`config.mk`:
```
export PLATFORM = asap7
export DESIGN_NAME = regbank_burst_master
export DESIGN_NICKNAME = d
export VERILOG_FILES = /design/src/rtl/regbank_burst_master.sv
export SDC_FILE = /design/constraint.sdc
export NUM_CORES = 1
export LEC_CHECK = 0
export ABC_AREA = 1
export BUFFER_PORTS_ARGS = -buffer_cell BUFx3_ASAP7_75t_R
export CORE_MARGIN = 3
export CORE_UTILIZATION = 52
export CORNER = BC
export CTS_CLUSTER_DIAMETER = 30
export DETAILED_ROUTE_END_ITERATION = 7
export PLACE_DENSITY = 0.8
export SLEW_MARGIN = 20
export SYNTH_ARGS = -nofsm -noshare
export SYNTH_HDL_FRONTEND = slang
export SYNTH_SLANG_ARGS = --single-unit
export TNS_END_PERCENT = 10
```
`constraint.sdc`:
```
# times in ps, capacitances in fF
create_clock -name clk -period 420 [get_ports clk]
set_input_delay 126 -clock clk [delete_from_list [all_inputs] [get_ports clk]]
set_output_delay 126 -clock clk [all_outputs]
set_load 10 [all_outputs]
```
`src/rtl/regbank_burst_master.sv`:
```
`default_nettype none
// ============================================================================
// Module   : regbank_burst_master
// Purpose  : Burst initiator that drives a 16x8 register bank one beat at a time
// Revision : 1.0 - initial release
// ============================================================================
module regbank_burst_master #(
  parameter int ADDR_W = 4,
  parameter int DATA_W = 8,
  parameter int LEN_W  = 4
) (
  input  logic              clk,
  input  logic              reset,
  input  logic              cmd_valid,
  output logic              cmd_ready,
  input  logic              cmd_write,
  input  logic [ADDR_W-1:0] cmd_addr,
  input  logic [LEN_W-1:0]  cmd_len,
  input  logic              wdata_valid,
  output logic              wdata_ready,
  input  logic [DATA_W-1:0] wdata,
  output logic              rvalid,
  input  logic              rready,
  output logic [DATA_W-1:0] rdata,
  output logic              busy,
  output logic              done,
  output logic              rf_wr_en,
  output logic              rf_rd_en,
  output logic [ADDR_W-1:0] rf_addr,
  output logic [DATA_W-1:0] rf_data_in,
  input  logic [DATA_W-1:0] rf_data_out
);

  typedef enum logic [2:0] {
    S_IDLE     = 3'd0,
    S_WR       = 3'd1,
    S_RD_ISSUE = 3'd2,
    S_RD_CAPT  = 3'd3,
    S_RD_HOLD  = 3'd4,
    S_DONE     = 3'd5
  } state_t;

  localparam logic [ADDR_W-1:0] C_ADDR_ONE = ADDR_W'(1);
  localparam logic [LEN_W-1:0]  C_LEN_ONE  = LEN_W'(1);

  state_t             r_state, w_state_nxt;
  logic [ADDR_W-1:0]  r_addr, w_addr_nxt;
  logic [LEN_W-1:0]   r_cnt, w_cnt_nxt;
  logic [DATA_W-1:0]  r_rdata, w_rdata_nxt;
  logic               r_rf_wr_en, w_rf_wr_en_nxt;
  logic               r_rf_rd_en, w_rf_rd_en_nxt;
  logic [ADDR_W-1:0]  r_rf_addr, w_rf_addr_nxt;
  logic [DATA_W-1:0]  r_rf_data_in, w_rf_data_in_nxt;
  logic [ADDR_W-1:0]  w_addr_inc;
  logic               w_last;

  assign w_addr_inc = r_addr + C_ADDR_ONE;
  assign w_last     = (r_cnt == '0);

  // Strobes are registered on entry to the beat, so a read strobe is armed
  // together with the transition into S_RD_ISSUE.
  always_comb begin
    w_state_nxt      = r_state;
    w_addr_nxt       = r_addr;
    w_cnt_nxt        = r_cnt;
    w_rdata_nxt      = r_rdata;
    w_rf_wr_en_nxt   = 1'b0;
    w_rf_rd_en_nxt   = 1'b0;
    w_rf_addr_nxt    = r_rf_addr;
    w_rf_data_in_nxt = r_rf_data_in;
    case (r_state)
      S_IDLE: begin
        if (cmd_valid) begin
          w_addr_nxt = cmd_addr;
          w_cnt_nxt  = cmd_len;
          if (cmd_write) begin
            w_state_nxt = S_WR;
          end else begin
            w_state_nxt    = S_RD_ISSUE;
            w_rf_rd_en_nxt = 1'b1;
            w_rf_addr_nxt  = cmd_addr;
          end
        end
      end
      S_WR: begin
        if (wdata_valid) begin
          w_rf_wr_en_nxt   = 1'b1;
          w_rf_addr_nxt    = r_addr;
          w_rf_data_in_nxt = wdata;
          w_addr_nxt       = w_addr_inc;
          w_cnt_nxt        = r_cnt - C_LEN_ONE;
          if (w_last) begin
            w_state_nxt = S_DONE;
          end
        end
      end
      S_RD_ISSUE: begin
        w_state_nxt = S_RD_CAPT;
      end
      S_RD_CAPT: begin
        w_rdata_nxt = rf_data_out;
        w_state_nxt = S_RD_HOLD;
      end
      S_RD_HOLD: begin
        if (rready) begin
          if (w_last) begin
            w_state_nxt = S_DONE;
          end else begin
            w_state_nxt    = S_RD_ISSUE;
            w_rf_rd_en_nxt = 1'b1;
            w_rf_addr_nxt  = w_addr_inc;
            w_addr_nxt     = w_addr_inc;
            w_cnt_nxt      = r_cnt - C_LEN_ONE;
          end
        end
      end
      S_DONE: begin
        w_state_nxt = S_IDLE;
      end
      default: begin
        w_state_nxt = S_IDLE;
      end
    endcase
  end

  always_ff @(posedge clk) begin
    if (reset) begin
      r_state      <= S_IDLE;
      r_addr       <= '0;
      r_cnt        <= '0;
      r_rdata      <= '0;
      r_rf_wr_en   <= 1'b0;
      r_rf_rd_en   <= 1'b0;
      r_rf_addr    <= '0;
      r_rf_data_in <= '0;
    end else begin
      r_state      <= w_state_nxt;
      r_addr       <= w_addr_nxt;
      r_cnt        <= w_cnt_nxt;
      r_rdata      <= w_rdata_nxt;
      r_rf_wr_en   <= w_rf_wr_en_nxt;
      r_rf_rd_en   <= w_rf_rd_en_nxt;
      r_rf_addr    <= w_rf_addr_nxt;
      r_rf_data_in <= w_rf_data_in_nxt;
    end
  end

  // cmd_ready is masked while reset is held so every output reads 0 during reset.
  assign cmd_ready   = (r_state == S_IDLE) && !reset;
  assign wdata_ready = (r_state == S_WR);
  assign rvalid      = (r_state == S_RD_HOLD);
  assign busy        = (r_state != S_IDLE);
  assign done        = (r_state == S_DONE);
  assign rdata       = r_rdata;
  assign rf_wr_en    = r_rf_wr_en;
  assign rf_rd_en    = r_rf_rd_en;
  assign rf_addr     = r_rf_addr;
  assign rf_data_in  = r_rf_data_in;

endmodule
`default_nettype wire

```
==> results.json, run 1 <==
{
  "outcome": "finished, final reports clean",
  "cts_setup_buffers": 0,
  "gp_congestion": 0.517,
  "finalPower_mw": 0.846,
  "cts_buffers": 5,
  "timing.hold.ws_ps": 44.5,
  "avgSynthCellArea_um2": 0.120,
  "die_area_um2": 181,
  "multi_input_area_um2": 16.5,
  "hp-start": "rf_addr[1]$_SDFFE_PP0P_",
  "path_class": "reg2out",
  "mostFrequentLayoutCells": "BUFx3 (57), INVx1 (43), NAND2x1 (37)",
  "grt_overflow_total": 0,
  "max_cap_viol_count": 0,
  "cts_root_buffer": "BUFx2",
  "final_common_cell": "BUFx3",
  "path_max_fanout": 14,
  "cts.htree.levels": 2,
  "grt_pass1_vias": 1951,
  "ios": 57,
  "critPathLaunchType": "flip-flop",
  "postSynthCellCount": 240,
  "finalWirelength_um": 626,
  "fin_crit_sh_pct": 81.0,
  "clock_latency_ps": 38,
  "grt_util_m4_pct": 2.55,
  "layout.nets": 324,
  "firstDrtPassIters": 3,
  "grt.total_usage_pct": 4.19,
  "die-width_um": 13.4,
  "clock_path_buffers": 2,
  "ctsHoldBuffers": 0,
  "slowest_delay_ps": 54,
  "clk_pin_slew_ps": 24,
  "startpoint": "r_state[2]$_SDFFE_PP0P_",
  "num_rows": 26,
  "hold_viol": 0,
  "m2_usage_pct": 9.04,
  "fin_util_pct": 68.2,
  "synth_cell_types": 22,
  "top_usage_layer": "M2",
  "ant_nets": 0,
  "cts_sinks": 33,
  "wl_m4_um": 75,
  "io_buffer_count": 56,
  "fin_crit_ps": 340,
  "required_ps": 294,
  "power.density_nw_per_um2": 23900,
  "fill_cells": 292,
  "max_clock_freq_mhz": 2940,
  "end_kind": "output pin",
  "yosysTopAreaCell": "DFFHQNx1",
  "seq_area_um2": 9.62,
  "fin_area_um2": 35.4,
  "ys_ff_latch": 33,
  "cts_resized": 0,
  "drv_slew": 0,
  "synthTopCellsByArea": "DFFHQNx1 (33%), NAND2x1 (11%), OAI21x1 (9.7%)",
  "yosysWarningCount": 1,
  "drive_gt1_share_pct": 35.9,
  "crit_arrival_ps": 214,
  "setup_viol": 0,
  "crit_chain": "INVx1 -> NOR2x1 -> AND2x2 -> BUFx3",
  "placed_cell_area_um2": 34.5,
  "antenna_cells": 0,
  "wl_per_cell_um": 1.80,
  "p_leak_nw": 22.9,
  "grt_setup_unrepaired": "no",
  "fin_skew_ps": 3.22,
  "ys_seq_area_share_pct": 33.4,
  "wl_m2_um": 247,
  "slew_headroom_pct": 68.5,
  "vias": 2102,
  "die_h_um": 13.4,
  "hpwl_um": 513,
  "slowest_stage": "DFFHQNx1",
  "drc": 0,
  "fin_tns_setup_ps": 0,
  "max_slew.worst_pin.slew_ps": 101,
  "grt_max_degree": 21,
  "m3_usage_pct": 6.99,
  "r2r_start": "r_state[2]$_SDFFE_PP0P_",
  "cts_tree": "done",
  "drtIter0Drc": 97,
  "netlist_area_um2": 28.8,
  "initial_utilization_pct": 55.5,
  "grt_pass1_wl_um": 970,
  "vias_per_cell": 6.06,
  "yosysTopAreaCellShare_pct": 33.4,
  "syn_nets": 270,
  "peakVddDrop_mv": 4.77,
  "wl_m3_um": 254,
  "min_path_type": "reg2reg",
  "core-area_um2": 51.9,
  "area_delta_synth_final_pct": 22.8
}
layer usage:
layer	vias up	share of wire, %
M1	883	-
M2	1076	39
M3	113	41
M4	30	12
M5	0	7.7
M6	0	0
M7	-	0
per-stage QoR:
step	setup slack [ps]	cells
after global routing	71.1	347
after detailed placement	87.6	339
after global placement	87.9	339
after floorplan	88.3	240
after CTS	80.1	347
final	79.7	347
final cells by class:
cell class / count / share of cell area [%]
Clock buffer: 8 / 2.55
Inverter: 43 / 5.31
Multi-Input combinational cell: 154 / 46.6
Sequential cell: 33 / 27.2
Tap cell: 52 / 4.28
Timing Repair Buffer: 57 / 14.1
logic make-up (layout without fill, tap and decap cells):
kind of cell	Yosys count	in the layout	synth area share, %
buffers and inverters	53	108	9.45
and+or+nand+nor	81	81	28.0
DFF	33	33	33.4
xor gates and xnor gates	4	4	2.22
AOI/OAI and AO/OA	69	69	27.0
where the power goes:
group | switching, mW | internal, mW
sequential | 0.0362 | 0.187
combinational | 0.355 | 0.175
clock | 0.0416 | 0.0511
total | 0.433 | 0.413
flip-flops by register name (all words and copies together), names as in the netlist:
signal	count
rdata	8
rf_rd_en	1
rf_addr	4
r_addr	4
r_cnt	4
r_state	3
rf_wr_en	1
rf_data_in	8
cells in the mapped netlist, drive strengths merged:
master	count
XOR2	3
AND3	5
BUF	10
NAND2	41
OR3	1
OA21	18
OA211	9
AND2	2
NOR2	17
NOR3	2
DFFHQN	33
NAND3	3
XNOR2	1
OR4	9
AND4	1
INV	43
AOI21	18
OAI21	24
worst max-delay path: cells and delay by family (launching register included):
kind | cells | cell delay (ps)
buffers and inverters | 2 | 65
and+or+nand+nor | 2 | 55
DFF | 1 | 54
final timing paths:
check / endpoint / slack (ps) / cells past startpoint
hold reg to reg: rf_addr[1]$_SDFFE_PP0P_ / 44 / 3
setup / recovery: cmd_ready / 80 / 4
setup reg to reg: rf_data_in[7]$_SDFFE_PP0P_ / 164 / 6
hold / removal: rf_addr[1]$_SDFFE_PP0P_ / 44 / 3
No activity file was read; power rests on OpenSTA's default activity.
==> run 2, diff against run 1 <==
- clock period: 420 -> 320 ps (I/O delays scaled with it)
==> results.json, run 2 (synthesized netlist as in run 1, its figures left out) <==
{
  "worstHoldPathCells": 3,
  "vias_per_cell": 5.97,
  "reg2reg_depth": 8,
  "hold_viol": 0,
  "clk_pin_slew_ps": 24,
  "r2r-end": "rf_addr[1]$_SDFFE_PP0P_",
  "setup_viol": 0,
  "gp_congestion": 0.524,
  "wl_per_cell_um": 1.81,
  "cts_tree": "done",
  "max_slew.worst_pin.slew_ps": 78.2,
  "hp-start": "rf_addr[2]$_SDFFE_PP0P_",
  "cts_buffers": 5,
  "antenna_cells": 0,
  "outcome": "finished, final reports clean",
  "wl_m4_um": 81,
  "top_layer": "M5",
  "setup_slack_ps": 17.8,
  "drv_slew": 0,
  "drc": 0,
  "cts_setup_buffers": 0,
  "min_path_type": "reg2reg",
  "fin_crit_sh_pct": 94.4,
  "die_area_um2": 181,
  "cts_root_buffer": "BUFx2",
  "drtIter0Drc": 50,
  "initial_utilization_pct": 55.5,
  "ctsHoldBuffers": 0,
  "path_max_fanout": 12,
  "hold_end": "rf_addr[2]$_SDFFE_PP0P_",
  "area_delta_synth_final_pct": 22.4,
  "die_h_um": 13.4,
  "fin_skew_ps": 2.87,
  "fin_area_um2": 35.3,
  "wl_m2_um": 246,
  "max_clock_freq_mhz": 3310,
  "fin_crit_ps": 302,
  "grt.total_usage_pct": 4.31,
  "cts.htree.levels": 2,
  "finalWirelength_um": 632,
  "final_common_cell": "BUFx3",
  "grt_max_degree": 21,
  "grt_pass1_wl_um": 987,
  "dp_slack_ps": 47.9,
  "fin_util_pct": 68.0,
  "hpwl_um": 525,
  "io_buffer_count": 56,
  "die-width_um": 13.4,
  "cts_resized": 0,
  "end_kind": "output pin",
  "required_ps": 224,
  "num_rows": 26,
  "vias": 2083,
  "r2r_start": "r_state[0]$_SDFFE_PP0P_",
  "path_class": "reg2out",
  "core-area_um2": 51.9,
  "reg2reg_slack_ps": 69,
  "layout.nets": 326,
  "firstDrtPassIters": 4,
  "wl_m3_um": 258,
  "drive_gt1_share_pct": 36.4,
  "ant_nets": 0,
  "p_leak_nw": 22.8,
  "grt_overflow_total": 0,
  "max_cap_viol_count": 0,
  "grt_setup_unrepaired": "no",
  "ios": 57,
  "mostFrequentLayoutCells": "BUFx3 (59), INVx1 (43), NAND2x1 (37)",
  "critPathLaunchType": "flip-flop",
  "crit_arrival_ps": 206,
  "placed_cell_area_um2": 34.7,
  "slew_headroom_pct": 75.6,
  "cts_sinks": 33,
  "fin_tns_setup_ps": 0,
  "clock_latency_ps": 38,
  "power.density_nw_per_um2": 30600,
  "clock_path_buffers": 2,
  "grt_pass1_vias": 2015,
  "peakVddDrop_mv": 7.08,
  "fill_cells": 309
}
[run 2: worst max-delay path, cell delays in order, from the launching register on]
cell,delay [ps]
DFFHQNx1,71
INVx1,25
NAND2x1,26
NOR2x2,18
BUFx3,25
[run 2: layer usage]
layer  vias up  track usage [%]
M1         887                -
M2        1043             9.14
M3         117             7.22
M4          36             2.72
M5           0             2.19
M6           0                0
M7           -                0
[run 2: power by group]
| part | internal (mW) | switching (mW) | total [mW] |
|---|---|---|---|
| logic | 0.233 | 0.473 | 0.706 |
| registers | 0.245 | 0.0413 | 0.286 |
| clock network | 0.0342 | 0.0548 | 0.0890 |
[run 2: cell type report]
| type | count | area (µm²) | share of cell area, % |
|---|---|---|---|
| tap | 52 | 1.52 | 4.30 |
| clock buffer | 7 | 0.554 | 1.57 |
| multi-input combinational | 154 | 16.5 | 46.7 |
| timing repair buffer | 59 | 5.16 | 14.6 |
| sequential | 33 | 9.62 | 27.3 |
| clock inverter | 1 | 0.0729 | 0.207 |
| inverter | 43 | 1.88 | 5.33 |
[run 2: worst max-delay path by stage]
stage | start | depth (start not counted) | slack (ps) | endpoint
2_1_floorplan | reset | 4 | 48 | cmd_ready
3_3_place_gp | reset | 4 | 48 | cmd_ready
3_5_place_dp | reset | 4 | 48 | cmd_ready
4_1_cts | r_state[0]$_SDFFE_PP0P_ | 4 | 19 | wdata_ready
5_1_grt | r_state[0]$_SDFFE_PP0P_ | 4 | 9 | wdata_ready
6_report | r_state[0]$_SDFFE_PP0P_ | 4 | 18 | wdata_ready
[run 2: metrics by stage]
stage / hold WS [ps] / cells / power (mW)
2_1_floorplan: 49.3 / 240 / 0.907
3_3_place_gp: 43.9 / 341 / 1.00
3_5_place_dp: 44.3 / 341 / 1.01
4_1_cts: 45.2 / 349 / 1.09
5_1_grt: 46.4 / 349 / 1.12
6_report: 44.6 / 349 / 1.08
